`config.mk`:
```
export PLATFORM = asap7
export DESIGN_NAME = demux_1xn_stripe
export DESIGN_NICKNAME = d
export VERILOG_FILES = /design/src/rtl/demux_1xn_stripe.sv
export SDC_FILE = /design/constraint.sdc
export NUM_CORES = 1
export LEC_CHECK = 0
export BUFFER_PORTS_ARGS = -buffer_cell BUFx2_ASAP7_75t_R
export CAP_MARGIN = 20
export CORE_UTILIZATION = 30
export CORNER = TC
export CTS_CLUSTER_SIZE = 25
export DETAILED_ROUTE_END_ITERATION = 10
export PLACE_DENSITY = 0.5
export SLEW_MARGIN = 20
export SYNTH_ARGS = -nofsm -noshare
export SYNTH_HDL_FRONTEND = slang
export SYNTH_SLANG_ARGS = --single-unit
```
`constraint.sdc`:
```
# times in ps, capacitances in fF
create_clock -name clk -period 220 [get_ports clk]
set_input_delay 33 -clock clk [delete_from_list [all_inputs] [get_ports clk]]
set_output_delay 33 -clock clk [all_outputs]
set_load 5 [all_outputs]
```
`src/rtl/demux_1xn_stripe.sv`:
```
// ============================================================================
// Module   : demux_1xn_stripe
// Summary  : 1-to-LANES demux with registered lanes and per-lane valid/ready.
//            Defining DEMUX_PARITY_EN adds the registered out_parity port.
// Revision : 1.0
// ============================================================================
`default_nettype none

module demux_1xn_stripe #(
    parameter int BW    = 8,
    parameter int LANES = 2,
    parameter int SELW  = $clog2(LANES)
) (
    input  logic                  clk,
    input  logic                  reset_L,
    input  logic [BW-1:0]         data_in,
    input  logic                  valid_in,
    output logic                  ready_in,
    input  logic                  mode,
    input  logic [SELW-1:0]       sel,
    output logic [LANES*BW-1:0]   data_out,
    output logic [LANES-1:0]      valid_out,
    input  logic [LANES-1:0]      ready_out,
    output logic [SELW-1:0]       lane_ptr,
    output logic                  err_out
`ifdef DEMUX_PARITY_EN
    ,
    output logic [LANES-1:0]      out_parity
`endif
);

    localparam logic [SELW-1:0] C_LAST_LANE = SELW'(LANES - 1);

    logic [LANES-1:0][BW-1:0] data_q,  data_d;
    logic [LANES-1:0]         valid_q, valid_d;
    logic [SELW-1:0]          ptr_q,   ptr_d;
    logic                     err_q,   err_d;
`ifdef DEMUX_PARITY_EN
    logic [LANES-1:0]         par_q,   par_d;
`endif

    logic [SELW-1:0]  w_tgt;
    logic             w_tgt_ok;
    logic [LANES-1:0] w_free;
    logic [LANES-1:0] w_load;
    logic             w_ready;
    logic             w_accept;

    assign w_tgt    = mode ? sel : ptr_q;
    assign w_tgt_ok = ({{(32-SELW){1'b0}}, w_tgt} < 32'(LANES));
    assign w_free   = ~valid_q | ready_out;

    // A word aimed at a nonexistent lane is always accepted so it can be dropped.
    always_comb begin
        w_ready = 1'b1;
        for (int i = 0; i < LANES; i++) begin
            if (w_tgt == SELW'(i)) begin
                w_ready = w_free[i];
            end
        end
    end

    assign w_accept = valid_in & w_ready;

    always_comb begin
        w_load = '0;
        for (int i = 0; i < LANES; i++) begin
            w_load[i] = w_accept & w_tgt_ok & (w_tgt == SELW'(i));
        end
    end

    always_comb begin
        data_d  = data_q;
        valid_d = valid_q;
        ptr_d   = ptr_q;
        err_d   = err_q;
`ifdef DEMUX_PARITY_EN
        par_d   = par_q;
`endif
        for (int i = 0; i < LANES; i++) begin
            if (w_load[i]) begin
                data_d[i]  = data_in;
                valid_d[i] = 1'b1;
`ifdef DEMUX_PARITY_EN
                par_d[i]   = ^data_in;
`endif
            end else if (ready_out[i]) begin
                valid_d[i] = 1'b0;
            end
        end
        if (w_accept && !mode) begin
            ptr_d = (ptr_q == C_LAST_LANE) ? '0 : ptr_q + SELW'(1);
        end
        if (w_accept && !w_tgt_ok) begin
            err_d = 1'b1;
        end
    end

    always_ff @(posedge clk or negedge reset_L) begin
        if (!reset_L) begin
            data_q  <= '0;
            valid_q <= '0;
            ptr_q   <= '0;
            err_q   <= 1'b0;
`ifdef DEMUX_PARITY_EN
            par_q   <= '0;
`endif
        end else begin
            data_q  <= data_d;
            valid_q <= valid_d;
            ptr_q   <= ptr_d;
            err_q   <= err_d;
`ifdef DEMUX_PARITY_EN
            par_q   <= par_d;
`endif
        end
    end

    assign ready_in  = w_ready;
    assign data_out  = data_q;
    assign valid_out = valid_q;
    assign lane_ptr  = ptr_q;
    assign err_out   = err_q;
`ifdef DEMUX_PARITY_EN
    assign out_parity = par_q;
`endif

endmodule

`default_nettype wire
```
### Word level (Yosys, flattened, before mapping)

Cells that the tools add are included.
W data, S select, Z words.

* bits in registers: 19
* bits of input ports: 15
* output and inout port bits: 21
* logic and storage cells: 23

* $add $sub $neg: 1
* mux-type cells: 7
* bitwise operators: 6
* reductions and logical operators: 4

Operators by type and width (number)
* $mux W1: 7
* $reduce_bool A2 Y1: 2
* $and A1 B1 Y1: 3
* $not A2 Y2: 1
* $or A2 B2 Y2: 1
* $add A1 B1 Y1 const B: 1
* $logic_and A1 B1 Y1: 1
* $logic_not A1 Y1: 1
* $not A1 Y1: 1

### Longest topological paths before layout

Gate-level depths: netlist of run 1.

* depth after elaboration: 6
* depth in mapped cells: 4
* mapped depth without buffers: 3

### Worst setup path before layout of run 1

OpenSTA, ideal clock, no wires.

* path kind: reg-to-output
* from: register ptr_q, in the netlist lane_ptr
* to: output port ready_in
* data arrival time: 167.6 ps
* required time: 187.0 ps
* path slack: 19.4 ps
* cell stages (with the launch flop): 5
* buffers on the path: 1
* cells stage by stage: DFFASRHQNx1 -> OR2x2 -> BUFx3 -> AO21x1 -> OA21x2

* longest elaborated chain between the ends: 2

RTL lines
* start, declared: line 36 `logic [SELW-1:0] ptr_q, ptr_d;`
* start signal, assigned: line 111 `ptr_q <= ptr_d;`
* $mux W1: line 49 `assign w_tgt = mode ? sel : ptr_q;`
* $mux W1: line 57 `if (w_tgt == SELW'(i)) begin`
* end, declared: line 18 `output logic ready_in,`

No other way between the ends.

### Worst setup path in the final report of run 1

* from: register valid_q[1], in the netlist valid_out[1]
* to: output port ready_in

* longest elaborated chain between the ends: 3

RTL lines
* start, declared: line 35 `logic [LANES-1:0] valid_q, valid_d;`
* start signal, assigned: line 110 `valid_q <= valid_d;`
* $not A2 Y2: line 51 `assign w_free = ~valid_q | ready_out;`
* $or A2 B2 Y2: line 51
* $mux W1: line 57

No other way between the ends.

==> flow_metrics.tcl, run 1 <==
set metrics [dict create \
    relSlewSlack_pct 74.0 \
    wirelength_um 295 \
    final_area_um2 20.7 \
    period_share_pct 109 \
    min_period_ps 240 \
    critPathKind "flip-flop to primary output" \
    setup_slack_ps -20.0 \
    drc 0 \
    critical_path.max_stage_delay_ps 66 \
    critPathSlowestCell "DFFASRHQNx1" \
    nNetsFinal 174 \
    finalNonFillerCells 208 \
    status "complete, but fails checks" \
    yosysWarnings 1 \
    fp.coreArea_um2 47.0 \
    path_cells "OR2x4 > AO21x1 > OA21x2 > BUFx6f" \
    final_util_pct 44.1 \
    clk_path_buf_depth 2 \
    htreeDepth 1 \
    drive_gt1_share_pct 46.2 \
    path_delay_family "flip-flops" \
    clkPwrFrac_pct 16.2 \
    ios 36 \
    cp.arrival_ps 207 \
    track_usage_pct 4.76 \
    synth.largest_area_cell "DFFASRHQNx1" \
    cts_tree "built" \
    dpl-instance-area_um2 19.3 \
    drt_iter0_markers 13 \
    via_per_inst 5.08 \
    clkSlewWorstSetupHoldPaths_ps 33 \
    synth.most_common_cell "INVx1" \
    cts_buffers 3 \
    fillCellCount 281 \
    power_frac_seq_pct 34.9 \
    worst_pin_slew_ps 83.2 \
    ys_ff_latch 19 \
    hold_ws_ps 6.53 \
    initial_core_util_pct 31.4 \
    antenna_left 0 \
    dieArea_um2 81.3 \
    portBuffers 34 \
    avgSynthCellArea_um2 0.152 \
    max_cap_violations 0 \
    drt_pass1_iterations 2 \
    clock-root-buffer "BUFx2" \
    die_width_um 9.02 \
    sw_frac_of_total_pct 38.6 \
    grt_pass1_wl_um 468 \
    vias 1056 \
    violations "negative setup slack" \
    grt_pass1_vias 1014 \
    p_comb_share_pct 48.9 \
    peakVddDrop_mv 3.15 \
    synth_top_area_share_pct 48.8 \
    dp_cells 197 \
    final-hold-violation-count 0 \
    wl_per_cell_um 1.42 \
    setup_viol 1 \
    synthTopCellsByArea "DFFASRHQNx1 49%, AO211x2 13%, OA21x2 6.9%" \
    power.internal_uw 244 \
    min_path_type "primary input to asynchronous set/reset pin" \
    rsz0062_at_grt "yes" \
    num_antenna_cells 0 \
    start_kind "flip-flop" \
    netSwitchingPower_uw 154 \
    fmax_mhz 4170 \
    dominantRegCellSynth "DFFASRHQNx1" \
    grt_max_degree 20 \
    pre_cts_slack_ps 14.1 \
    critPathMaxFanout 2 \
    gp_congestion 0.496 \
    async_reset_ff_share_pct 100 \
    ys_types 19 \
    cts_num_sinks 19 \
    power_density_nw_per_um2 19200 \
    synth_area_um2 14.8 \
    end_kind "primary output" \
    die_h_um 9.02 \
    critPathRequiredTime_ps 187 \
    syn_to_final_growth_pct 40.5 \
    power_leakage_uw 0.0140 \
    clk_latency_ps 46 \
    yosysSeqAreaShare_pct 48.8 \
    ys_top_cells_by_count "21 x INVx1, 19 x DFFASRHQNx1, 10 x AO21x1, 10 x OA21x2, 9 x AND4x1" \
    hpwl_um 233 \
    path_buf_inv 1 \
    overflow 0 \
    drv_slew 0 \
    synth_cells 97 \
    rows 25 \
    fin_skew_ps 4.07 \
]
[through the flow]
step	setup TNS [ps]	total power, uW
3_3_place_gp	0	322
4_1_cts	-22.3	396
6_report	-20.0	398
5_1_grt	-32.0	413
2_1_floorplan	0	274
3_5_place_dp	0	322
[final timing paths]
check | cells past startpoint | slack, ps | start | endpoint
max in group asynchronous | 2 | 189 | reset_L | data_out[8]
hold reg to reg | 2 | 68 | data_out[1] | data_out[1]
hold / removal | 2 | 7 | reset_L | data_out[3]
min in group clk | 3 | 10 | ready_out[0] | valid_out[0]
setup / recovery | 4 | -20 | valid_out[1] | ready_in
setup reg to reg | 4 | 7 | valid_out[1] | data_out[9]
[logic make-up (layout without fill, tap and decap cells)]
group / count (synthesis) / after routing / share of synthesized area (%)
buffers and inverters: 27 / 70 / 9.87
DFF: 19 / 19 / 48.8
other: 2 / 20 / 0.592
and+or+nand+nor: 19 / 19 / 13.7
AOI/OAI and AO/OA: 30 / 30 / 27.0
[routing by layer]
layer	up-vias	GRT usage, %	wire, um
M5	0	2.02	12
M3	49	8.39	128
M2	570	10.8	125
M7	-	0	0
M4	16	2.24	29
M1	421	-	-
M6	0	0	0
[area by class of cell]
type	instances	area [um^2]	share of cell area [%]
tie	20	0.875	4.22
multi-input combinational	49	6.11	29.4
inverter	21	0.948	4.57
sequential	19	7.20	34.7
timing repair buffer	45	3.73	18.0
clock buffer	4	0.423	2.04
tap	50	1.46	7.03
[worst reg2reg max path: stages (launching register included)]
cell,delay (ps)
DFFASRHQNx1,66
BUFx3,26
OAI21x1,42
AO211x2,43
OA21x2,21
[power groups by stage]
stage               logic [uW]  registers (uW)  clock network (uW)
global route               204             140                69.3
global placement           179             143                   0
CTS                        190             139                66.3
detailed placement         179             143                   0
floorplan                  131             142                   0
finish                     195             139                64.4
[placed cells by master, fill, tap and decap left out]
cell type / count
INVx1: 20
OAI21x1: 1
OR2x2: 2
OA21x2: 10
BUFx10: 1
TIEHIx1: 19
AO211x2: 8
BUFx2: 35
NAND2x1: 3
OR3x1: 1
AO21x1: 10
TIELOx1: 1
NOR2x1: 1
OR2x6: 1
BUFx6f: 4
OR2x4: 1
AND4x1: 9
BUFx3: 8
AOI21x1: 1
DFFASRHQNx1: 19
NAND3x2: 1
INVx3: 1
BUFx4f: 1
[timing repair]
action                                  in CTS  in global routing
endpoints found under the setup margin       1                 12
hold buffers                                 1                  0
setup buffers                                4                  2
endpoints found under the hold margin       19                  0
gates resized for setup                      6                  7
pin swaps                                    1                  1
[sequential cells by signal (all words and copies together), names as in the netlist]
name	flops
data_out	16
lane_ptr	1
valid_out	2
(Power assumes the default switching activity.)
==> inputs of run 2 (changes only) <==
--- a/config.mk
+++ b/config.mk
@@ -9,6 +9,7 @@
 export CAP_MARGIN = 20
 export CORE_UTILIZATION = 30
 export CORNER = TC
+export CTS_BUF_LIST = BUFx8_ASAP7_75t_R
 export CTS_CLUSTER_SIZE = 25
 export DETAILED_ROUTE_END_ITERATION = 10
 export PLACE_DENSITY = 0.5
==> run 2 against run 1 <==
  * The flow still finishes with violations (negative setup slack)
  * Flip-flop and latch count is the same
  * Setup slack better by 7.3 ps
  * Final cell count up 0.48%
  * Fmax increased by 3.1%
  * Largest power group unchanged
  * Sequential share of layout area fell by 0.46 points
  * Critical path depth stayed put
  * Clock skew fell by 2.6 ps
  * Sequential power barely moved
  * Non-clock buffer count increased by 1
  * Clock power rose by 24%
==> flow_metrics.tcl, run 2 (synthesized netlist as in run 1, its figures left out) <==
set metrics [dict create \
    status "complete, but fails checks" \
    dp_cells 197 \
    largest_reg_flops 16 \
    antenna_left 0 \
    period_share_pct 106 \
    layout_common_cells "32 x BUFx2, 19 x INVx1, 19 x DFFASRHQNx1, 19 x TIEHIx1" \
    critPathKind "flip-flop to primary output" \
    grt_pass1_vias 1014 \
    max_cap_violations 0 \
    totalPowerFinal_uw 416 \
    setup_viol 1 \
    dieArea_um2 81.3 \
    drt_pass1_iterations 2 \
    cts_tree "built" \
    overflow 0 \
    finalNonFillerCells 209 \
    grt_max_degree 20 \
    wirelength_um 293 \
    violations "negative setup slack" \
    cts_buffers 3 \
    drc 0 \
    min_path_type "primary input to asynchronous set/reset pin" \
    clkSlewWorstSetupHoldPaths_ps 15 \
    power_leakage_uw 0.0144 \
    worst_pin_slew_ps 83.1 \
    fin_skew_ps 1.51 \
    portBuffers 34 \
    clock-root-buffer "BUFx8" \
    start_kind "flip-flop" \
    critPathMaxFanout 4 \
    fp.coreArea_um2 47.0 \
    die_h_um 9.02 \
    hpwl_um 233 \
    wl_per_cell_um 1.40 \
    nNetsFinal 175 \
    rows 25 \
    final_common_cell "BUFx2" \
    track_usage_pct 4.73 \
    num_antenna_cells 0 \
    die_width_um 9.02 \
    drive_gt1_share_pct 47.2 \
    fmax_mhz 4300 \
    vias 1032 \
    peakVddDrop_mv 3.23 \
    htreeDepth 1 \
    drv_slew 0 \
    final_util_pct 44.7 \
    via_per_inst 4.94 \
    grt_pass1_wl_um 467 \
    hold_ws_ps 13.8 \
    initial_core_util_pct 31.4 \
    syn_to_final_growth_pct 42.3 \
    critPathRequiredTime_ps 187 \
    final_area_um2 21.0 \
    end_kind "primary output" \
    clk_latency_ps 44 \
    drt_iter0_markers 18 \
    min_period_ps 233 \
    rsz0062_at_grt "yes" \
    cts_num_sinks 19 \
    rr_worst_depth 5 \
    relSlewSlack_pct 74.0 \
    ios 36 \
    clk_path_buf_depth 2 \
    cp.arrival_ps 200 \
    dpl-instance-area_um2 19.3 \
    final-hold-violation-count 0 \
    gp_congestion 0.496 \
    setup_slack_ps -12.8 \
    power_density_nw_per_um2 19800 \
]
==> run 2: cell count changes in the layout (fill, tap and decap cells not counted), sizes merged <==
cell  before  now
INV       21   22
==> run 2: timing repair <==
action | in CTS | in global routing
setup endpoints to repair | 1 | 11
pin swaps | 6 | 2
gates resized for setup | 6 | 5
hold endpoints to repair | 12 | 0
gates cloned | 0 | 0
hold buffers | 1 | 0
setup buffers | 4 | 3
==> run 2: through the flow <==
| stage | setup WS (ps) | TNS (ps) |
|---|---|---|
| 3_3_place_gp | 15.0 | 0 |
| 5_1_grt | -18.2 | -18.2 |
| 2_1_floorplan | 19.4 | 0 |
| 6_report | -12.8 | -12.8 |
| 4_1_cts | -14.0 | -16.9 |
| 3_5_place_dp | 14.1 | 0 |
==> run 2: final timing paths <==
check | from | end | slack (ps)
worst min-delay path | reset_L | data_out[3] | 14
min in group clk | ready_out[0] | valid_out[0] | 18
worst max register to register | lane_ptr | data_out[1] | 10
worst min register to register | data_out[1] | data_out[1] | 70
max in group asynchronous | reset_L | data_out[8] | 186
worst max-delay path | lane_ptr | ready_in | -13
==> run 2: cell type report <==
class                           instances  area (um^2)
Clock inverter                          1       0.0583
Timing Repair Buffer                   46         3.79
Sequential cell                        19         7.20
Inverter                               21        0.948
Tie cell                               20        0.875
Tap cell                               50         1.46
Clock buffer                            3        0.525
Fill cell                             282         26.0
Multi-Input combinational cell         49         6.17
==> run 2: routing by layer <==
layer	global-route usage, %	wire, um
M6	0	0
M3	8.39	130
M7	0	0
M4	2.24	27
M2	10.8	124
M5	1.85	9
==> run 2: power by group <==
part | internal, uW | leakage (uW) | switching [uW]
clock | 47.5 | 0.000767 | 32.4
combinational | 82.1 | 0.0103 | 113
sequential | 131 | 0.00339 | 9.32
==> run 2: worst max-delay path, cell delays in order, from the launching register on <==
cell,delay (ps)
DFFASRHQNx1,63
OR2x6,32
AO21x1,21
OA21x2,18
BUFx6f,20
==> inputs of run 3 (changes only) <==
--- a/config.mk
+++ b/config.mk
@@ -7,6 +7,7 @@
 export LEC_CHECK = 0
 export BUFFER_PORTS_ARGS = -buffer_cell BUFx2_ASAP7_75t_R
 export CAP_MARGIN = 20
+export CORE_MARGIN = 1
 export CORE_UTILIZATION = 30
 export CORNER = TC
 export CTS_BUF_LIST = BUFx8_ASAP7_75t_R
==> constraint.sdc (replaced) <==
# times in ps, capacitances in fF
create_clock -name clk -period 220 [get_ports clk]
set_input_delay 22 -clock clk [delete_from_list [all_inputs] [get_ports clk]]
set_output_delay 22 -clock clk [all_outputs]
set_load 5 [all_outputs]
==> run 3 against run 2 <==
  * Critical path type unchanged
  * Count of clock-buffer cells in the layout unchanged
  * Combinational power decreased by 2%
  * Die area unchanged
  * Sequential share of layout area increased by 0.22 points
  * Clock skew decreased by 0.074 ps
  * Global-route usage increased by 0.065 points
  * Setup slack improved by 7.8 ps
  * Non-clock buffer count decreased by 1
  * The run still ends with negative setup slack unresolved
==> flow_metrics.tcl, run 3 (synthesized netlist as in run 1, its figures left out) <==
set metrics [dict create \
    status "complete, but fails checks" \
    violations "negative setup slack" \
    sw_frac_of_total_pct 37.3 \
    period_share_pct 102 \
    gp_congestion 0.503 \
    totalPowerFinal_uw 411 \
    peakVddDrop_mv 3.37 \
    min_path_type "primary input to asynchronous set/reset pin" \
    largest_reg_flops 16 \
    drive_gt1_share_pct 44.9 \
    drt_pass1_iterations 2 \
    worst_pin_slew_ps 83.5 \
    critPathKind "flip-flop to primary output" \
    layout_common_cells "34 x BUFx2, 22 x INVx1, 19 x DFFASRHQNx1, 19 x TIEHIx1" \
    drt_iter0_markers 20 \
    hpwl_um 238 \
    clkSlewWorstSetupHoldPaths_ps 14 \
    power_density_nw_per_um2 19700 \
    drc 0 \
    wl_per_cell_um 1.44 \
    clk_latency_ps 44 \
    critPathRequiredTime_ps 198 \
    htreeDepth 1 \
    final_util_pct 44.4 \
    critPathSlowestCell "DFFASRHQNx1" \
    die_h_um 9.02 \
    rows 25 \
    netSwitchingPower_uw 153 \
    max_cap_violations 0 \
    start_kind "flip-flop" \
    power_leakage_uw 0.0142 \
    min_period_ps 225 \
    critPathMaxFanout 4 \
    final_common_cell "BUFx2" \
    fillCellCount 255 \
    critical_path.max_stage_delay_ps 64 \
    cts_num_sinks 19 \
    rsz0062_at_grt "yes" \
    power_frac_seq_pct 34.3 \
    dieArea_um2 81.3 \
    die_width_um 9.02 \
    fin_skew_ps 1.44 \
    fmax_mhz 4450 \
    grt_max_degree 20 \
    syn_to_final_growth_pct 41.5 \
    setup_slack_ps -4.96 \
    ios 36 \
    grt_pass1_wl_um 474 \
    clock-root-buffer "BUFx8" \
    clkPwrFrac_pct 19.1 \
    final-hold-violation-count 0 \
    overflow 0 \
    fp.coreArea_um2 47.0 \
    power.internal_uw 257 \
    multi_input_area_um2 6.17 \
    vias 1043 \
    num_antenna_cells 0 \
    register_area_um2 7.20 \
    drv_slew 0 \
    relSlewSlack_pct 73.9 \
    setup_viol 1 \
    initial_core_util_pct 31.4 \
    path_cells "OR2x6 > AO21x1 > OA21x2 > BUFx6f" \
    cts_tree "built" \
    end_kind "primary output" \
    nNetsFinal 174 \
    track_usage_pct 4.79 \
    clk_path_buf_depth 2 \
    p_comb_share_pct 46.6 \
    grt_pass1_vias 1050 \
    antenna_left 0 \
    cp.arrival_ps 203 \
    portBuffers 34 \
    via_per_inst 5.01 \
    cts_buffers 3 \
    wirelength_um 300 \
]
[run 3: cell types whose count changed in the layout (fill, tap and decap cells not counted)]
cell | previous run | this run
BUFx3 | 10 | 6
BUFx4f | 0 | 1
BUFx2 | 32 | 34
INVx2 | 3 | 0
INVx1 | 19 | 22
[run 3: final timing paths]
kind,startpoint,endpoint,slack (ps),cells past startpoint
max,lane_ptr,ready_in,-5,4
min,reset_L,data_out[1],4,2
max reg2reg,lane_ptr,data_out[15],6,5
min reg2reg,data_out[5],data_out[5],70,2
max in group asynchronous,reset_L,valid_out[1],197,2
min in group clk,ready_out[0],valid_out[0],7,3
[run 3: area by class of cell]
class                           instances  share of cell area [%]
Sequential cell                        19                    34.5
Clock buffer                            3                    2.51
Tap cell                               50                    6.98
Inverter                               21                    4.40
Tie cell                               20                    4.19
Clock inverter                          1                   0.209
Timing Repair Buffer                   45                    17.7
Multi-Input combinational cell         49                    29.5
[run 3: timing repair]
| item | CTS | global route |
|---|---|---|
| hold buffers | 1 | 0 |
| pin swaps | 1 | 2 |
| gates cloned | 0 | 0 |
| setup endpoints to repair | 1 | 10 |
| setup buffers | 3 | 3 |
| resized for setup | 4 | 2 |
| endpoints found under the hold margin | 19 | 0 |
[run 3: through the flow]
stage | setup WS (ps) | instance area [um^2] | TNS [ps] | hold slack (ps) | cells
2_1_floorplan | 23.3 | 15.6 | 0 | 0.837 | 115
3_3_place_gp | 8.91 | 19.4 | 0 | 36.1 | 197
3_5_place_dp | 7.16 | 19.4 | 0 | 36.8 | 197
4_1_cts | -4.05 | 20.4 | -4.05 | 4.20 | 205
5_1_grt | -9.31 | 20.9 | -9.31 | 5.23 | 208
6_report | -4.96 | 20.9 | -4.96 | 3.55 | 208
[run 3: per-layer routing]
| layer | vias up | wire, um | GRT usage (%) |
|---|---|---|---|
| M1 | 420 | - | - |
| M2 | 547 | 126 | 10.5 |
| M3 | 60 | 132 | 8.79 |
| M4 | 16 | 30 | 2.29 |
| M5 | 0 | 12 | 2.02 |
| M6 | 0 | 0 | 0 |
| M7 | - | 0 | 0 |
[run 3: power groups by stage]
stage | sequential, uW | combinational [uW] | clock (uW)
after detailed placement | 143 | 179 | 0
after floorplan | 142 | 131 | 0
after CTS | 141 | 188 | 81.5
after global routing | 142 | 200 | 83.9
final | 141 | 192 | 78.5
after global placement | 143 | 179 | 0
[run 3: worst max-delay path, delay by kind of cell, from the launching register on]
kind	cells	cell delay [ps]
compound gates	2	42
buf+inv	1	20
simple gates	1	33
flops	1	64
